This run uses the IHP SG13G2 PDK with a modified .lib file. The gates' delay, capacitance and power values were changed, so the results differ from those of the original IHP SG13G2. The other PDK files (.lef, .gds, wire RC) are unchanged.

## src/rtl/sram_write_queue.sv

```systemverilog
// sram_write_queue: FIFO of SRAM write requests, each presented to the controller for a fixed 5-cycle slot
// (4 cycles with wr_en high, then one hold cycle) so every entry lands exactly once whatever the controller phase.
module sram_write_queue #(
   parameter int DEPTH  = 16,
   parameter int ADDR_W = 20,
   parameter int DATA_W = 32
) (
   input  logic                     clk_100m,
   input  logic                     rst_n,
   input  logic                     in_valid,
   output logic                     in_ready,
   input  logic [ADDR_W-1:0]        in_addr,
   input  logic [DATA_W-1:0]        in_data,
   output logic                     wr_en,
   output logic [ADDR_W-1:0]        wr_addr,
   output logic [DATA_W-1:0]        wr_data,
   output logic [$clog2(DEPTH):0]   level,
   output logic                     busy
);
   localparam int PW = $clog2(DEPTH);
   typedef enum logic [1:0] {IDLE, HOLD, TAIL} state_t;
   state_t             r_state, w_next;
   logic [1:0]         r_cnt;
   logic [PW-1:0]      r_wptr, r_rptr;
   logic [PW:0]        r_count;
   logic [ADDR_W-1:0]  r_mem_addr [DEPTH];
   logic [DATA_W-1:0]  r_mem_data [DEPTH];
   logic [ADDR_W-1:0]  r_wr_addr;
   logic [DATA_W-1:0]  r_wr_data;
   logic               w_push, w_pop;
   assign in_ready = r_count != (PW+1)'(DEPTH);
   assign w_push   = in_valid && in_ready;
   assign w_pop    = (r_count != '0) && (r_state != HOLD);
   assign wr_en    = r_state == HOLD;
   assign wr_addr  = r_wr_addr;
   assign wr_data  = r_wr_data;
   assign level    = r_count;
   assign busy     = (r_state != IDLE) || (r_count != '0);
   always_comb begin
      w_next = r_state;
      if (r_state == HOLD) w_next = (r_cnt == 2'd3) ? TAIL : HOLD;
      else w_next = w_pop ? HOLD : IDLE;
   end
   // Storage carries no reset: entries are only ever read behind a valid count.
   always_ff @(posedge clk_100m) begin
      if (w_push) begin
         r_mem_addr[r_wptr] <= in_addr;
         r_mem_data[r_wptr] <= in_data;
      end
   end
   always_ff @(posedge clk_100m or negedge rst_n) begin
      if (!rst_n) begin
         r_state   <= IDLE;
         r_cnt     <= 2'd0;
         r_wptr    <= '0;
         r_rptr    <= '0;
         r_count   <= '0;
         r_wr_addr <= '0;
         r_wr_data <= '0;
      end else begin
         r_state <= w_next;
         r_cnt   <= (r_state == HOLD) ? r_cnt + 2'd1 : 2'd0;
         r_count <= r_count + (PW+1)'(w_push) - (PW+1)'(w_pop);
         if (w_push) r_wptr <= r_wptr + PW'(1);
         if (w_pop) begin
            r_rptr    <= r_rptr + PW'(1);
            r_wr_addr <= r_mem_addr[r_rptr];
            r_wr_data <= r_mem_data[r_rptr];
         end
      end
   end
endmodule

```

## config.mk

```make
export PLATFORM = ihp-sg13g2
export DESIGN_NAME = sram_write_queue
export DESIGN_NICKNAME = d
export VERILOG_FILES = /design/src/rtl/sram_write_queue.sv
export SDC_FILE = /design/constraint.sdc
export NUM_CORES = 1
export LEC_CHECK = 0
export ABC_AREA = 1
export BUFFER_PORTS_ARGS = -buffer_cell sg13g2_buf_4
export CAP_MARGIN = 20
export CORE_UTILIZATION = 53
export CTS_CLUSTER_SIZE = 7
export DETAILED_ROUTE_END_ITERATION = 8
export HOLD_SLACK_MARGIN = 0.1
export LIB_FILES = /design/modified/sg13g2_stdcell_typ_1p20V_25C.lib
export PLACE_DENSITY = 0.72
export REMOVE_ABC_BUFFERS = 1
export SETUP_SLACK_MARGIN = 0.15
export SLEW_MARGIN = 30
export SYNTH_ARGS = -nofsm -noshare
export SYNTH_HDL_FRONTEND = slang
export SYNTH_SLANG_ARGS = --single-unit
```

## constraint.sdc

```tcl
create_clock -name clk_100m -period 1.19 [get_ports clk_100m]
set_input_delay 0.119 -clock clk_100m [delete_from_list [all_inputs] [get_ports clk_100m]]
set_output_delay 0.119 -clock clk_100m [all_outputs]
set_load 0.05 [all_outputs]
```

## ihp-sg13g2_excerpts/config.mk

```make
# Some lines of ihp-sg13g2/config.mk
# The design's config.mk overrides what is set with ?=.
export DONT_USE_CELLS += \
sg13g2_lgcp_1 \
sg13g2_sighold \
sg13g2_slgcp_1 \
sg13g2_dfrbp_2
export IO_PLACER_V ?= Metal2
export IO_PLACER_H ?= Metal3
export CORE_MARGIN ?= 17.5
export PLACE_DENSITY ?= 0.65
export MIN_ROUTING_LAYER    ?= Metal2
export MAX_ROUTING_LAYER    ?= Metal5
```

## ihp-sg13g2_excerpts/tech.lef

```lef
# Some lines of ihp-sg13g2/lef/sg13g2_tech.lef
LAYER Metal2
  TYPE ROUTING ;
  DIRECTION VERTICAL ;
  PITCH 0.48 ;
  WIDTH 0.20 ;
END Metal2
LAYER Metal3
  TYPE ROUTING ;
  DIRECTION HORIZONTAL ;
  PITCH 0.42 ;
  WIDTH 0.20 ;
END Metal3
LAYER Metal4
  TYPE ROUTING ;
  DIRECTION VERTICAL ;
  PITCH 0.48 ;
  WIDTH 0.20 ;
END Metal4
LAYER Metal5
  TYPE ROUTING ;
  DIRECTION HORIZONTAL ;
  PITCH 0.42 ;
  WIDTH 0.20 ;
END Metal5
# Some lines of ihp-sg13g2/lef/sg13g2_stdcell.lef
SITE CoreSite
  CLASS CORE ;
  SIZE 0.48 BY 3.78 ;
END CoreSite
```

## ihp-sg13g2_excerpts/setRC.tcl

```tcl
# Some lines of ihp-sg13g2/setRC.tcl
# Resistance in kohm and capacitance in pF, per um of wire. Final timing uses extracted values instead.
set_layer_rc -layer Metal2 -resistance 2.53519E-03 -capacitance 1.69121E-04
set_layer_rc -layer Metal3 -resistance 1.54329E-03 -capacitance 1.82832E-04
set_layer_rc -layer Metal4 -resistance 6.31424E-04 -capacitance 1.66454E-04
set_layer_rc -layer Metal5 -resistance 6.84051E-04 -capacitance 8.57431E-05
set_wire_rc -signal -resistance 2.07259E-03 -capacitance 1.73072E-04
set_wire_rc -clock -resistance 2.48603E-03 -capacitance 1.44812E-04
```

## ihp-sg13g2_excerpts/modified/cells.lib

```liberty
/* modified .lib (not the original values) */
/* Excerpt of the modified library that the flow read. Cells: for some kinds of gate, the type with
   the most total area after synthesis of run 1. Some cells of the worst setup path after synthesis
   of run 1 are included. Delay tables are given for some arcs of that path, cut to the rows and
   columns near its slews and loads. Of an arc's conditions, only those that set its delay on the
   path are kept. The other tables are samples, cut to their first index points. Everything else is
   left out. */
/* /design/modified/sg13g2_stdcell_typ_1p20V_25C.lib (modified) */
library (sg13g2_stdcell_typ_1p20V_25C) {
  delay_model : table_lookup;
  capacitive_load_unit (1,pf);
  leakage_power_unit : "1pW";
  time_unit : "1ns";
  voltage_unit : "1V";
  nom_voltage : 1.2;
  power_lut_template (POWER_7x7ds1) {
    variable_1 : input_transition_time;
    variable_2 : total_output_net_capacitance;
  }
  lu_table_template (TIMING_DELAY_7x7ds1) {
    variable_1 : input_net_transition;
    variable_2 : total_output_net_capacitance;
  }
  power_lut_template (passive_POWER_7x1ds1) {
    variable_1 : input_transition_time;
  }
  cell (sg13g2_a21oi_2) {
    area : 14.5152;
    cell_leakage_power : 251.841;
    pin (Y) {
      direction : "output";
      function : "!((A1*A2)+B1)";
      timing () {
        related_pin : "B1";
        timing_sense : negative_unate;
        timing_type : combinational;
        when : "(A1 * !A2)";
        cell_fall (TIMING_DELAY_7x7ds1) {
          index_1 ("0.0186, 0.0966");
          index_2 ("0.001, 0.0468, 0.078");
          values ( \
            "0.0140284, 0.0517369, 0.0759633", \
            "0.0276237, 0.0839916, 0.110333" \
          );
        }
      }
      internal_power () {
        related_pin : "B1";
        rise_power (POWER_7x7ds1) {
          index_1 ("0.0186, 0.0966");
          index_2 ("0.001, 0.0468, 0.078");
          values ( \
            "0.00560957, 0.00690008, 0.00679489", \
            "0.00559222, 0.00634188, 0.00627503" \
          );
        }
      }
    }
    pin (A1) {
      direction : "input";
      capacitance : 0.00656874;
      rise_capacitance : 0.00650666;
      fall_capacitance : 0.00663079;
    }
    pin (A2) {
      direction : "input";
      capacitance : 0.00687072;
      rise_capacitance : 0.00697364;
      fall_capacitance : 0.0067678;
    }
    pin (B1) {
      direction : "input";
      capacitance : 0.00637332;
      rise_capacitance : 0.00653326;
      fall_capacitance : 0.00621337;
    }
  }
  cell (sg13g2_and2_1) {
    area : 9.072;
    cell_leakage_power : 122.473;
    pin (X) {
      direction : "output";
      function : "(A*B)";
      timing () {
        related_pin : "A";
        timing_sense : positive_unate;
        timing_type : combinational;
        cell_rise (TIMING_DELAY_7x7ds1) {
          index_1 ("0.0186, 0.0966");
          index_2 ("0.001, 0.0234");
          values ( \
            "0.0457453, 0.0932066", \
            "0.0679562, 0.116089" \
          );
        }
      }
    }
    pin (A) {
      direction : "input";
      capacitance : 0.00246628;
      rise_capacitance : 0.00246804;
      fall_capacitance : 0.00246452;
    }
    pin (B) {
      direction : "input";
      capacitance : 0.00246004;
      rise_capacitance : 0.00251181;
      fall_capacitance : 0.00240826;
    }
  }
  cell (sg13g2_buf_16) {
    area : 45.36;
    cell_leakage_power : 2133.5;
    pin (X) {
      direction : "output";
      function : "A";
    }
    pin (A) {
      direction : "input";
      capacitance : 0.0201189;
      rise_capacitance : 0.0204562;
      fall_capacitance : 0.0197815;
    }
  }
  cell (sg13g2_buf_8) {
    area : 23.5872;
    pin (X) {
      direction : "output";
      function : "A";
      timing () {
        related_pin : "A";
        timing_sense : positive_unate;
        timing_type : combinational;
        cell_fall (TIMING_DELAY_7x7ds1) {
          index_1 ("0.0186, 0.0966, 0.174");
          index_2 ("0.001, 0.1872");
          values ( \
            "0.0535847, 0.109296", \
            "0.0851683, 0.141908", \
            "0.106196, 0.164776" \
          );
        }
      }
    }
    pin (A) {
      direction : "input";
      capacitance : 0.0101076;
      rise_capacitance : 0.0102764;
      fall_capacitance : 0.00993881;
    }
  }
  cell (sg13g2_dfrbpq_1) {
    area : 48.9888;
    cell_leakage_power : 444.149;
    pin (Q) {
      direction : "output";
      function : "IQ";
      timing () {
        related_pin : "CLK";
        timing_sense : non_unate;
        timing_type : rising_edge;
        cell_fall (TIMING_DELAY_7x7ds1) {
          index_1 ("0.0186, 0.0966, 0.174");
          index_2 ("0.0234, 0.039, 0.0648");
          values ( \
            "0.190297, 0.221795, 0.273782", \
            "0.224636, 0.256259, 0.308218", \
            "0.247617, 0.279205, 0.331148" \
          );
        }
      }
    }
    pin (CLK) {
      direction : "input";
      capacitance : 0.00365598;
      rise_capacitance : 0.00391954;
      fall_capacitance : 0.00334848;
      internal_power () {
        rise_power (passive_POWER_7x1ds1) {
          index_1 ("0.0186, 0.0966");
          values ( \
            "0.0150236, 0.0144983" \
          );
        }
      }
    }
    pin (D) {
      direction : "input";
      capacitance : 0.0018739;
      rise_capacitance : 0.00186058;
      fall_capacitance : 0.00188723;
    }
    pin (RESET_B) {
      direction : "input";
      capacitance : 0.00671439;
      rise_capacitance : 0.0067275;
      fall_capacitance : 0.00670346;
    }
    ff (IQ,IQN) {
      clear : "RESET_B'";
      clocked_on : "CLK";
      next_state : "D";
    }
  }
  cell (sg13g2_inv_1) {
    area : 5.4432;
    cell_leakage_power : 49.1425;
    pin (Y) {
      direction : "output";
      function : "!(A)";
      timing () {
        related_pin : "A";
        timing_sense : negative_unate;
        timing_type : combinational;
        cell_rise (TIMING_DELAY_7x7ds1) {
          index_1 ("0.0186, 0.0966, 0.174");
          index_2 ("0.001, 0.0234");
          values ( \
            "0.0215929, 0.0891417", \
            "0.0418251, 0.133748", \
            "0.0519323, 0.169082" \
          );
        }
      }
    }
    pin (A) {
      direction : "input";
      capacitance : 0.00283878;
      rise_capacitance : 0.00289001;
      fall_capacitance : 0.00278755;
    }
  }
  cell (sg13g2_mux2_1) {
    area : 18.144;
    cell_leakage_power : 241.412;
    pin (X) {
      direction : "output";
      function : "(!S*A0)+(S*A1)";
      timing () {
        related_pin : "A0";
        timing_sense : positive_unate;
        timing_type : combinational;
        cell_rise (TIMING_DELAY_7x7ds1) {
          index_1 ("0.0186, 0.0966");
          index_2 ("0.001, 0.0234, 0.039");
          values ( \
            "0.0544337, 0.103091, 0.133675", \
            "0.0789026, 0.127789, 0.15844" \
          );
        }
      }
    }
    pin (A0) {
      direction : "input";
      capacitance : 0.00272494;
      rise_capacitance : 0.00276655;
      fall_capacitance : 0.00268332;
    }
    pin (A1) {
      direction : "input";
      capacitance : 0.00282692;
      rise_capacitance : 0.00286836;
      fall_capacitance : 0.00278547;
    }
    pin (S) {
      direction : "input";
      capacitance : 0.0049493;
      rise_capacitance : 0.00499466;
      fall_capacitance : 0.00490395;
    }
  }
  cell (sg13g2_nand2_1) {
    area : 7.2576;
    cell_leakage_power : 73.9335;
    pin (Y) {
      direction : "output";
      function : "!(A*B)";
    }
    pin (A) {
      direction : "input";
      capacitance : 0.00389601;
      rise_capacitance : 0.00395231;
      fall_capacitance : 0.0038397;
    }
    pin (B) {
      direction : "input";
      capacitance : 0.00402046;
      rise_capacitance : 0.00417964;
      fall_capacitance : 0.00386127;
    }
  }
  cell (sg13g2_nand4_1) {
    area : 10.8864;
    pin (Y) {
      direction : "output";
      function : "!(A*B*C*D)";
      timing () {
        related_pin : "A";
        timing_sense : negative_unate;
        timing_type : combinational;
        cell_fall (TIMING_DELAY_7x7ds1) {
          index_1 ("0.0186, 0.0966, 0.174");
          index_2 ("0.0234, 0.039, 0.0648");
          values ( \
            "0.188968, 0.286972, 0.448786", \
            "0.215601, 0.313972, 0.476178", \
            "0.242196, 0.341186, 0.503457" \
          );
        }
      }
    }
    pin (A) {
      direction : "input";
      capacitance : 0.00387589;
      rise_capacitance : 0.00391833;
      fall_capacitance : 0.00383343;
    }
    pin (B) {
      direction : "input";
      capacitance : 0.00406396;
      rise_capacitance : 0.00419442;
      fall_capacitance : 0.00393348;
    }
    pin (C) {
      direction : "input";
      capacitance : 0.00408924;
      rise_capacitance : 0.00423687;
      fall_capacitance : 0.00394162;
    }
    pin (D) {
      direction : "input";
      capacitance : 0.00404911;
      rise_capacitance : 0.00421371;
      fall_capacitance : 0.00388452;
    }
  }
  cell (sg13g2_nor2_1) {
    area : 7.2576;
    cell_leakage_power : 78.7773;
    pin (Y) {
      direction : "output";
      function : "!(A+B)";
      internal_power () {
        related_pin : "B";
        rise_power (POWER_7x7ds1) {
          index_1 ("0.0186, 0.0966");
          index_2 ("0.001, 0.0234");
          values ( \
            "0.00343525, 0.00407778", \
            "0.00330696, 0.00368824" \
          );
        }
      }
    }
    pin (A) {
      direction : "input";
      capacitance : 0.00310149;
      rise_capacitance : 0.00307242;
      fall_capacitance : 0.00313056;
    }
    pin (B) {
      direction : "input";
      capacitance : 0.00297744;
      rise_capacitance : 0.00305263;
      fall_capacitance : 0.00290225;
    }
  }
  cell (sg13g2_nor2_2) {
    area : 10.8864;
    pin (Y) {
      direction : "output";
      function : "!(A+B)";
      timing () {
        related_pin : "B";
        timing_sense : negative_unate;
        timing_type : combinational;
        cell_rise (TIMING_DELAY_7x7ds1) {
          index_1 ("0.0186, 0.0966");
          index_2 ("0.001, 0.0234, 0.039");
          values ( \
            "0.0223638, 0.0715084, 0.104382", \
            "0.0371411, 0.0959342, 0.129546" \
          );
        }
      }
    }
    pin (A) {
      direction : "input";
      capacitance : 0.00591939;
      rise_capacitance : 0.00587275;
      fall_capacitance : 0.00596602;
    }
    pin (B) {
      direction : "input";
      capacitance : 0.00571641;
      rise_capacitance : 0.00586614;
      fall_capacitance : 0.00556666;
    }
  }
  cell (sg13g2_o21ai_1) {
    area : 9.072;
    cell_leakage_power : 122.841;
    pin (Y) {
      direction : "output";
      function : "!((A1+A2)*B1)";
      timing () {
        related_pin : "A1";
        timing_sense : negative_unate;
        timing_type : combinational;
        cell_rise (TIMING_DELAY_7x7ds1) {
          index_1 ("0.0186, 0.0966, 0.174");
          index_2 ("0.001, 0.0234, 0.039");
          values ( \
            "0.0594889, 0.199028, 0.294576", \
            "0.08486, 0.227868, 0.323668", \
            "0.101357, 0.252551, 0.348701" \
          );
        }
      }
    }
    pin (A1) {
      direction : "input";
      capacitance : 0.00418072;
      rise_capacitance : 0.00429558;
      fall_capacitance : 0.00406586;
    }
    pin (A2) {
      direction : "input";
      capacitance : 0.00414234;
      rise_capacitance : 0.00437415;
      fall_capacitance : 0.00391054;
    }
    pin (B1) {
      direction : "input";
      capacitance : 0.00397994;
      rise_capacitance : 0.00409153;
      fall_capacitance : 0.00386835;
    }
  }
  cell (sg13g2_or3_1) {
    area : 12.7008;
    cell_leakage_power : 154.842;
    pin (X) {
      direction : "output";
      function : "(A+B+C)";
      timing () {
        related_pin : "A";
        timing_sense : positive_unate;
        timing_type : combinational;
        cell_rise (TIMING_DELAY_7x7ds1) {
          index_1 ("0.0186, 0.0966, 0.174");
          index_2 ("0.001, 0.0234, 0.039");
          values ( \
            "0.0451895, 0.0925379, 0.123135", \
            "0.0738094, 0.121434, 0.152003", \
            "0.0932673, 0.141656, 0.172199" \
          );
        }
      }
    }
    pin (A) {
      direction : "input";
      capacitance : 0.00303525;
      rise_capacitance : 0.00304763;
      fall_capacitance : 0.00302288;
    }
    pin (B) {
      direction : "input";
      capacitance : 0.00295733;
      rise_capacitance : 0.00300032;
      fall_capacitance : 0.00291433;
    }
    pin (C) {
      direction : "input";
      capacitance : 0.0028116;
      rise_capacitance : 0.00292429;
      fall_capacitance : 0.00269893;
    }
  }
  cell (sg13g2_tiehi) {
    area : 7.2576;
    cell_leakage_power : 71.4213;
    pin (L_HI) {
      direction : "output";
      function : "1";
    }
  }
  cell (sg13g2_xnor2_1) {
    area : 14.5152;
    cell_leakage_power : 331.104;
    pin (Y) {
      direction : "output";
      function : "!(A^B)";
      timing () {
        related_pin : "A";
        timing_sense : non_unate;
        timing_type : combinational;
        cell_rise (TIMING_DELAY_7x7ds1) {
          index_1 ("0.0186, 0.0966");
          index_2 ("0.001, 0.0234");
          values ( \
            "0.0533082, 0.182687", \
            "0.080299, 0.214211" \
          );
        }
      }
    }
    pin (A) {
      direction : "input";
      capacitance : 0.00584666;
      rise_capacitance : 0.00588118;
      fall_capacitance : 0.00581214;
    }
    pin (B) {
      direction : "input";
      capacitance : 0.00529184;
      rise_capacitance : 0.00531399;
      fall_capacitance : 0.00526969;
    }
  }
}
```

The following results are with the modified .lib, not the original.
# Cells and area after synthesis of run 1, for the excerpt's cell types
[synth_cells_by_type]
columns = ["cell", "count", "total_area_um2"]
rows = [
  ["dfrbpq_1", 901, 44138.9],
  ["nor2_1", 1030, 7475.3],
  ["a21oi_2", 400, 5806.1],
  ["buf_16", 56, 2540.2],
  ["buf_8", 67, 1580.3],
  ["nor2_2", 104, 1132.2],
  ["mux2_1", 57, 1034.2],
  ["inv_1", 147, 800.2],
  ["nand2_1", 66, 479.0],
  ["o21ai_1", 47, 426.4],
  ["xnor2_1", 6, 87.1],
  ["nand4_1", 2, 21.8],
  ["and2_1", 2, 18.1],
  ["or3_1", 1, 12.7],
  ["tiehi", 1, 7.3],
  ["types not in the excerpt (20)", 1532, 14945.5],
  ["all cells", 4419, 80505.2],
]

# Worst setup path after synthesis of run 1, arc by arc
# No wires, ideal clock.
[synth_path_start]
kind = "register to register"
launch_clk_at_ns = 0.0000
[synth_arcs]
columns = ["cell", "arc", "edges", "input_transition_ns", "output_load_pF", "cell_delay_ns", "out_arrival_ns"]
rows = [
  ["dfrbpq_1", "CLK to Q", "rise to fall", 0.0000, 0.0599, 0.2558, 0.2558],
  ["buf_8", "A to X", "fall to fall", 0.1706, 0.0171, 0.1103, 0.3661],
  ["nor2_2", "B to Y", "fall to rise", 0.0240, 0.0215, 0.0689, 0.4350],
  ["nand4_1", "A to Y", "rise to fall", 0.0852, 0.0574, 0.4258, 0.8608],
  ["nand2_2", "A to Y", "fall to rise", 0.5119, 0.0221, 0.1239, 0.9847],
  ["nor2_2", "B to Y", "rise to fall", 0.1099, 0.0182, 0.0574, 1.0421],
  ["nand2_2", "A to Y", "fall to rise", 0.0384, 0.0235, 0.0485, 1.0906],
  ["nor2_2", "B to Y", "rise to fall", 0.0544, 0.0099, 0.0312, 1.1218],
  ["buf_8", "A to X", "fall to fall", 0.0280, 0.0365, 0.0680, 1.1899],
  ["buf_16", "A to X", "fall to fall", 0.0250, 0.1303, 0.0758, 1.2657],
  ["buf_16", "A to X", "fall to fall", 0.0341, 0.0557, 0.0682, 1.3339],
  ["nor2_2", "B to Y", "fall to rise", 0.0228, 0.0065, 0.0354, 1.3693],
  ["a21oi_2", "B1 to Y", "rise to fall", 0.0331, 0.0019, 0.0174, 1.3867],
]
[synth_capture]
t_arrival_ns = 1.3867
required_time_ns = 1.0769
slack_ns = -0.3098

The following results are with the modified .lib, not the original.
==> impl_metrics.yaml, run 1 <==
grt:
  grtUsageTotal_pct: 12.24
  overflow: 0
  grt_pass1_wl_um: 262700
  antenna_found_initial: 0
  grt_max_degree: 17
  grt_pass1_vias: 36027
timing:
  fanout_violations: 1
  min_period_ps: 1242
  fmaxAchievable_ghz: 0.8052
  setup_slack_ps: -51.98
  setup_tns_ps: -51.98
  maxSlewViolCount: 0
  fin_crit_sh_pct: 104.4
  relSlewSlack_pct: 87.43
  clock_skew_ps: 9.294
  grt_setup_unrepaired: "yes"
  tightest_slew_ps: 315.2
  setup_viol: 1
  finalHoldViolations: 0
power_and_ir_drop:
  power.leakage_nw: 4618
  powerDensity_nw_per_um2: 1631
  max-vdd-ir-drop_mv: 33.68
  p_total_w: 0.1788
final_layout:
  nNetsFinal: 6143
  drive_gt1_share_pct: 29.91
  final_cell_mix: "895 x dfrbpq_1, 832 x tiehi, 663 x nor2_1, 516 x a21oi_1, 471 x nor2_2"
  seq_area_um2: 44150
  n_antenna_cell: 0
  final_common_cell: "dfrbpq_1"
  nFillCells: 5795
  post-route-util_pct: 73.05
  area_delta_synth_final_pct: 36.19
  multi_input_area_um2: 30440
detailed_routing:
  dr.pass1.iters: 7
  viasPerCell: 6.114
  wirelength_um: 188100
  wire_per_inst_um: 30.89
  vias: 37222
  postRouteAntennaNets: 0
  drc: 0
  drtIter0Drc: 2387
die:
  die-area_um2: 180400
  rows: 102
  coreArea_um2: 150100
  io-pin-count: 115
  die_x_um: 424.7
  initial_core_util_pct: 53.64
  taps: 0
  chipHeight_um: 424.7
cts:
  cts.htree.levels: 5
  cts_buffer_depth: 4
  cts_buffers: 178
  cts_root_buffer: "buf_16"
  cts.clk_slew.worst_paths_ps: 20
  worst_skew_pair.late_latency_ps: 350
  cts_tree: "built"
  clock-sinks: 901
synth:
  synth_comb_area_leader: "compound AO/OA/AOI/OAI gates"
  ys_ff_latch: 901
  synthMuxAreaShare_pct: 1.285
  yosys.area_share.simple_pct: 16.90
  synth_xor_area_share_pct: 0.1262
  synth_cell_types: 35
  synth_area_um2: 80510
  synth_area_per_cell_um2: 18.22
  synth_compound_area_share_pct: 17.35
  yosysWarningCount: 1
  synth_cells: 4419
  ys_dominant_reg_cell: "dfrbpq_1"
  synth_seq_area_share_pct: 54.83
critical_path:
  critPathLaunchType: "register"
  cp.depth: 8
  worstSetupPathType: "register to register"
  r2r_cells: 8
  worst-path-buf-inv: 3
  arrival_ps: 1480
  critical-path-slowest-cell: "dfrbpq_2"
  critPathCaptureType: "register"
  critPathMaxFanout: 8
  cp.required_ps: 1430
  critical-path-top-delay-family: "buffers and inverters"
  crit_path_max_incr_delay_ps: 220
  crit_path_cell_trace: "buf_4, buf_2, buf_1, mux2_1, a221oi_1, nor3_1, nor3_1, a21oi_1"
  cp_common_cell: "nor3_1"
placement:
  gp_congestion: 0.4635
  io_buffers: 114
  dp_hpwl_um: 125700
  dp_slack_ps: -23.84
hold_path:
  worstHoldPathType: "input port to register"
  holdPathStages: 4
status:
  status: "finished, violations left"
  violations: "fanout limit, setup timing"
run:
  max_cap_viol_count: 0
-- flip-flops by register name (all words and copies together), names as in the netlist --
| register | flops |
|---|---|
| r_mem_data | 512 |
| r_rptr | 4 |
| wr_addr | 20 |
| wr_data | 32 |
| level | 5 |
| r_wptr | 4 |
| r_mem_addr | 320 |
| r_state | 2 |
| r_cnt | 2 |
-- cell usage after synthesis (all sizes together) (3+ instances only) --
library cell  instances  share of area (%)
nor2               1134                 11
a21oi               971                 14
dfrbpq              901                 55
buf                 408                8.4
nor3                234                2.7
inv                 153                1.1
nor2b               148                1.7
a221oi               98                1.8
nand2                69               0.64
nor4                 60               0.81
mux2                 57                1.3
a21o                 55               0.87
o21ai                47               0.53
a22oi                40               0.54
nand3                27               0.30
xnor2                 6               0.11
nand2b                3              0.041
-- logic make-up (layout without fill, tap and decap cells) --
group | after synthesis | in the layout
flip-flops | 901 | 901
AND/OR/NAND/NOR | 1681 | 1681
other | 1 | 832
buffers and inverters | 561 | 1399
XOR/XNOR | 7 | 7
AO/OA/AOI/OAI | 1211 | 1211
multiplexers | 57 | 57
-- path summary, 6_finish.rpt --
| path | to | start | slack (ps) |
|---|---|---|---|
| hold / removal | r_mem_data[0][31] | in_data[31] | 190 |
| setup / recovery | wr_addr[17] | r_rptr[0] | -50 |
| max in group asynchronous | r_cnt[1] | rst_n | 510 |
| setup reg to reg | wr_addr[17] | r_rptr[0] | -50 |
| min in group asynchronous | wr_data[17] | rst_n | 310 |
| hold reg to reg | r_cnt[0] | r_cnt[0] | 220 |
-- cell type report --
type | instances | share of cell area, %
timing repair buffer | 1066 | 18.25
sequential | 901 | 40.27
tie | 832 | 5.507
multi-input combinational | 2956 | 27.76
inverter | 153 | 0.7977
clock inverter | 1 | 0.006620
clock buffer | 179 | 7.406
-- tightest hold or removal path: stages --
cell     delay, ps
buf_4           50
inv_1           80
buf_1          180
a21oi_2         60
-- routing by layer --
metal | global-route usage (%) | vias up | routed length, um
Metal4 | 0.1522 | 14 | 10440
Metal5 | 0 | - | 133
Metal3 | 19.90 | 1482 | 78670
Metal2 | 29.77 | 17509 | 98810
Metal1 | - | 18217 | -
-- stage by stage --
stage          std cells  hold slack [ps]  cell area (um^2)
2_1_floorplan       4842            203.9             79740
3_3_place_gp        5719            210.0             90420
3_5_place_dp        5719            213.1             90420
4_1_cts             6001            113.6            102500
5_1_grt             6088            122.4            109600
6_report            6088            190.1            109600
-- power by group --
part,switching (W),internal (W)
Clock,0.0118,0.0222
Sequential,0.00664,0.0839
Combinational,0.0264,0.0279
Total,0.0448,0.134
-- what timing repair did --
action / 4_1_cts / 5_1_grt
hold buffers: 51 / 0
endpoints found under the setup margin: 846 / 887
setup buffers: 51 / 87
pin swaps: 17 / 57
hold endpoints to repair: 347 / 0
gates resized for setup: 351 / 741
No activity file was read; power rests on OpenSTA's default activity.
==> run 2: changes to the inputs <==
--- a/config.mk
+++ b/config.mk
@@ -15,7 +15,7 @@
 export LIB_FILES = /design/modified/sg13g2_stdcell_typ_1p20V_25C.lib
 export PLACE_DENSITY = 0.72
 export REMOVE_ABC_BUFFERS = 1
-export SETUP_SLACK_MARGIN = 0.15
+export SETUP_SLACK_MARGIN = 0.5
 export SLEW_MARGIN = 30
 export SYNTH_ARGS = -nofsm -noshare
 export SYNTH_HDL_FRONTEND = slang
The following results are with the modified .lib, not the original.
==> run 2 against run 1 <==
Net effect:
- flip-flop and latch count unchanged
- critical path depth increased by 1
- clock power about the same
- largest power group unchanged
- clock skew about the same
- via count about the same
- the run still ends with fanout limit, setup timing unresolved
- maximum frequency increased by 4.2%
- total power increased by 0.30%
- hold slack got worse by 89 ps
- sequential share of layout area increased by 0.19 points
==> impl_metrics.yaml, run 2 (synthesis results as in run 1) <==
die:
  io-pin-count: 115
  chipHeight_um: 424.7
  die-area_um2: 180400
  die_x_um: 424.7
  rows: 102
  initial_core_util_pct: 53.64
  coreArea_um2: 150100
  taps: 0
run:
  max_cap_viol_count: 0
power_and_ir_drop:
  max-vdd-ir-drop_mv: 20.67
  powerDensity_nw_per_um2: 1643
  power.leakage_nw: 4610
timing:
  finalHoldViolations: 0
  min_period_ps: 1192
  setup_tns_ps: -1.552
  clock_skew_ps: 9.387
  grt_setup_unrepaired: "yes"
  setup_slack_ps: -1.552
  fin_crit_sh_pct: 100.1
  tightest_slew_ps: 289.6
  hold_slack_ps: 100.8
  relSlewSlack_pct: 88.45
  fmaxAchievable_ghz: 0.8392
  setup_viol: 1
  fanout_violations: 1
  maxSlewViolCount: 0
grt:
  overflow: 0
  metal3_usage_pct: 19.94
  globalRoutemetal4Util_pct: 0.3090
  grtUsageTotal_pct: 12.29
  busiest_layer: "Metal2"
  antenna_found_initial: 0
  grt_pass1_vias: 36159
  use_metal2_pct: 29.79
  grt_pass1_wl_um: 263600
  grt_max_degree: 17
detailed_routing:
  postRouteAntennaNets: 0
  vias: 37234
  wire_per_inst_um: 30.75
  dr.pass1.iters: 5
  viasPerCell: 6.103
  wirelength_um: 187600
  drtIter0Drc: 2575
  drc: 0
critical_path:
  arrival_ps: 1440
  critPathLaunch: "r_rptr[1]"
  cp.required_ps: 1440
  r2r_start: "r_rptr[1]"
  worstSetupPathType: "register to register"
  r2r_cells: 9
  endpoint: "wr_addr[4]"
  critPathCaptureType: "register"
  critPathLaunchType: "register"
  regToRegEndpoint: "wr_addr[4]"
  critPathMaxFanout: 8
  reg2reg_slack_ps: -2
cts:
  cts.htree.levels: 5
  hold_buffers: 52
  cts_buffer_depth: 4
  worst_skew_pair.late_latency_ps: 360
  clock-sinks: 901
  cts.clk_slew.worst_paths_ps: 20
  cts_tree: "built"
  cts_buffers: 178
  cts_root_buffer: "buf_16"
final_layout:
  seq_area_um2: 44150
  nNetsFinal: 6156
  drive_gt1_share_pct: 28.49
  final_cells: 6101
  design_area_um2: 109100
  nFillCells: 5909
  area_delta_synth_final_pct: 35.55
  regMostFlops: "r_mem_data"
  final_common_cell: "dfrbpq_1"
  multi_input_area_um2: 30130
  final_cell_mix: "895 x dfrbpq_1, 832 x tiehi, 746 x nor2_1, 541 x a21oi_1, 430 x a21oi_2"
  largest_reg_flops: 512
  n_antenna_cell: 0
status:
  status: "finished, violations left"
  violations: "fanout limit, setup timing"
placement:
  placed_cells: 5719
  io_buffers: 114
  dp_hpwl_um: 125700
  place_area_um2: 90420
  gp_congestion: 0.4635
  dp_slack_ps: -23.84
hold_path:
  worstHoldPathType: "input port to register"
  holdPathStages: 6
run 2: layer usage:
layer / wire (um) / vias up / part of all wire [%]
Metal1: - / 18234 / -
Metal5: 91 / - / 0.048
Metal2: 97940 / 17538 / 52
Metal3: 79620 / 1451 / 42
Metal4: 9972 / 11 / 5.3
run 2: how the worst min path moves through the flow:
stage                     startpoint   endpoint  slack (ps)
after floorplan             r_cnt[0]   r_cnt[0]         200
after global placement      r_cnt[0]   r_cnt[0]         210
after detailed placement    r_cnt[0]   r_cnt[0]         210
after CTS                   in_valid  r_wptr[2]          40
after global routing        in_valid  r_wptr[2]          50
final                       in_valid  r_wptr[2]         100
run 2: power breakdown:
| group | switching (W) | internal [W] |
|---|---|---|
| clock | 0.0119 | 0.0222 |
| combinational | 0.0265 | 0.0284 |
| sequential | 0.00650 | 0.0839 |
run 2: through the flow:
step	utilization, %	power [W]
finish	72.71	0.1793
global route	72.71	0.1852
CTS	68.48	0.1726
detailed placement	60.24	0.1351
global placement	60.24	0.1337
floorplan	-	0.1171
run 2: critical path, stage by stage, from the launching register on:
cell	delay, ps
dfrbpq_2	210
buf_2	90
buf_4	100
buf_8	80
buf_1	120
nor3_1	50
a221oi_1	140
nand2_1	100
a21oi_1	120
a22oi_1	50
run 2: repair_timing:
action / 4_1_cts / 5_1_grt
resized for setup: 357 / 648
setup buffers: 63 / 87
endpoints found under the setup margin: 958 / 958
pin swaps: 36 / 34
endpoints found under the hold margin: 348 / 3
run 2: cell type report:
type | instances | share of cell area, %
sequential | 901 | 40.46
multi-input combinational | 2956 | 27.61
clock inverter | 1 | 0.006650
timing repair buffer | 1079 | 18.15
tie | 832 | 5.533
inverter | 153 | 0.8030
clock buffer | 179 | 7.440
==> run 3: changes to the inputs <==
--- a/config.mk
+++ b/config.mk
@@ -9,6 +9,7 @@
 export BUFFER_PORTS_ARGS = -buffer_cell sg13g2_buf_4
 export CAP_MARGIN = 20
 export CORE_UTILIZATION = 53
+export CTS_BUF_LIST = sg13g2_buf_4
 export CTS_CLUSTER_SIZE = 7
 export DETAILED_ROUTE_END_ITERATION = 8
 export HOLD_SLACK_MARGIN = 0.1
The following results are with the modified .lib, not the original.
==> run 3 against run 2 <==
Net effect:
- the run ends with hold timing, fanout limit, setup timing unresolved
- first-iteration DRC count is 40% higher
- clock power is 48% lower
- setup slack worse by 160 ps
- combinational power is 19% higher
- hold slack worse by 130 ps
- non-clock buffer count is 125 higher
- largest cell class unchanged
==> impl_metrics.yaml, run 3 (synthesis results as in run 1) <==
die:
  rows: 102
  io-pin-count: 115
  coreArea_um2: 150100
  chipHeight_um: 424.7
  taps: 0
  die_x_um: 424.7
  initial_core_util_pct: 53.64
  die-area_um2: 180400
power_and_ir_drop:
  power.leakage_nw: 4460
  powerDensity_nw_per_um2: 1511
  max-vdd-ir-drop_mv: 28.04
detailed_routing:
  postRouteAntennaNets: 0
  wirelength_um: 229500
  vias: 41472
  dr.pass1.iters: 5
  drtIter0Drc: 3594
  viasPerCell: 6.560
  drc: 0
  wire_per_inst_um: 36.30
grt:
  overflow: 0
  grt_pass1_wl_um: 273700
  globalRoutemetal4Util_pct: 0.3436
  grtUsageTotal_pct: 12.76
  use_metal2_pct: 31.23
  antenna_found_initial: 0
  busiest_layer: "Metal2"
  grt_pass1_vias: 37277
  metal3_usage_pct: 20.42
  grt_max_degree: 17
critical_path:
  worst-path-buf-inv: 6
  worstSetupPathType: "register to register"
  reg2reg_slack_ps: -160
  r2r_start: "level[2]"
  crit_path_cell_trace: "nor2_2, nand2_2, buf_1, buf_1, nor3_2, nor2b_2, nand3_1, buf_1, nor2_2, buf_8, buf_16, buf_16, nor2_2, a21oi_2"
  critPathMaxFanout: 8
  critical-path-slowest-cell: "dfrbpq_2"
  crit_path_max_incr_delay_ps: 180
  critPathLaunchType: "register"
  critPathCaptureType: "register"
  critical-path-top-delay-family: "buffers and inverters"
  cp.required_ps: 1620
  arrival_ps: 1780
  critPathLaunch: "level[2]"
placement:
  dp_slack_ps: -23.84
  io_buffers: 114
  place_area_um2: 90420
  gp_congestion: 0.4635
  dp_hpwl_um: 125700
timing:
  tightest_slew_ps: 428.5
  clock_skew_ps: 36.77
  fanout_violations: 1
  hold_slack_ps: -28.49
  fmaxAchievable_ghz: 0.7419
  min_period_ps: 1348
  setup_viol: 687
  fin_crit_sh_pct: 113.3
  maxSlewViolCount: 0
  grt_setup_unrepaired: "yes"
  finalHoldViolations: 3
  setup_slack_ps: -157.9
  relSlewSlack_pct: 82.91
cts:
  cts_root_buffer: "buf_4"
  cts_tree: "built"
  cts.clk_slew.worst_paths_ps: 50
  cts_buffer_depth: 4
  worst_skew_pair.late_latency_ps: 560
  cts_buffers: 204
  cts.htree.levels: 5
  clock-sinks: 901
final_layout:
  regMostFlops: "r_mem_data"
  n_antenna_cell: 0
  final_common_cell: "dfrbpq_1"
  nNetsFinal: 6307
  area_delta_synth_final_pct: 43.52
  largest_reg_flops: 512
  drive_gt1_share_pct: 40.57
  design_area_um2: 115500
  post-route-util_pct: 76.98
  final_cell_mix: "894 x dfrbpq_1, 832 x tiehi, 712 x nor2_2, 668 x a21oi_2, 422 x nor2_1"
hold_path:
  worstHoldPathType: "input port to register"
  min_from: "in_valid"
run:
  max_cap_viol_count: 0
status:
  status: "finished, violations left"
  violations: "hold timing, fanout limit, setup timing"
[run 3: cell types whose count changed in the layout (fill, tap and decap cells not counted), sizes merged]
cell	delta
dlygate4sd3	+38
inv	+15
buf	+168
[run 3: worst paths after layout]
check | cells after the start | end
worst max-delay path | 14 | r_mem_addr[14][1]
worst min-delay path | 6 | level[2]
worst max register to register | 14 | r_mem_addr[14][1]
worst min register to register | 1 | r_cnt[0]
max in group asynchronous | 3 | wr_data[23]
min in group asynchronous | 3 | wr_data[13]
[run 3: final cells by class]
class / instances / area (um^2)
tie cells: 832 / 6038
multi-input cells: 2956 / 32920
repair buffers: 1204 / 27630
fillers: 4947 / 34540
flip-flops and latches: 901 / 44150
clock buffers: 260 / 3774
clock inverters: 16 / 116.1
inverters: 153 / 910.8
[run 3: what timing repair did]
item | in CTS | in global routing
endpoints found under the hold margin | 891 | 178
hold buffers | 75 | 15
cloned | 0 | 0
setup buffers | 129 | 108
pin swaps | 71 | 27
setup endpoints to repair | 958 | 958
gates resized for setup | 1002 | 1098
[run 3: worst reg2reg max path, delay by kind of cell (launching register included)]
kind | cells | stage delay, ps
AO/OA/AOI/OAI | 1 | 50
buffers and inverters | 6 | 550
flip-flops | 1 | 180
AND/OR/NAND/NOR | 7 | 470
[run 3: through the flow]
stage	power (W)	std cells	setup TNS, ps
floorplan	0.1171	4842	-1348970
global placement	0.1337	5719	0
detailed placement	0.1351	5719	-155.1
CTS	0.1613	6199	-1080
global route	0.1797	6322	-81960
finish	0.1746	6322	-33950
[run 3: power breakdown]
group,internal [W],switching (W)
logic,0.0343,0.0312
registers,0.0836,0.00773
clock network,0.00819,0.00961
[run 3: metal layers]
metal   routed length (um)  vias to the layer above
Metal5                 382                        -
Metal4               24390                       63
Metal3               89950                     2843
Metal2              114800                    19943
Metal1                   -                    18623
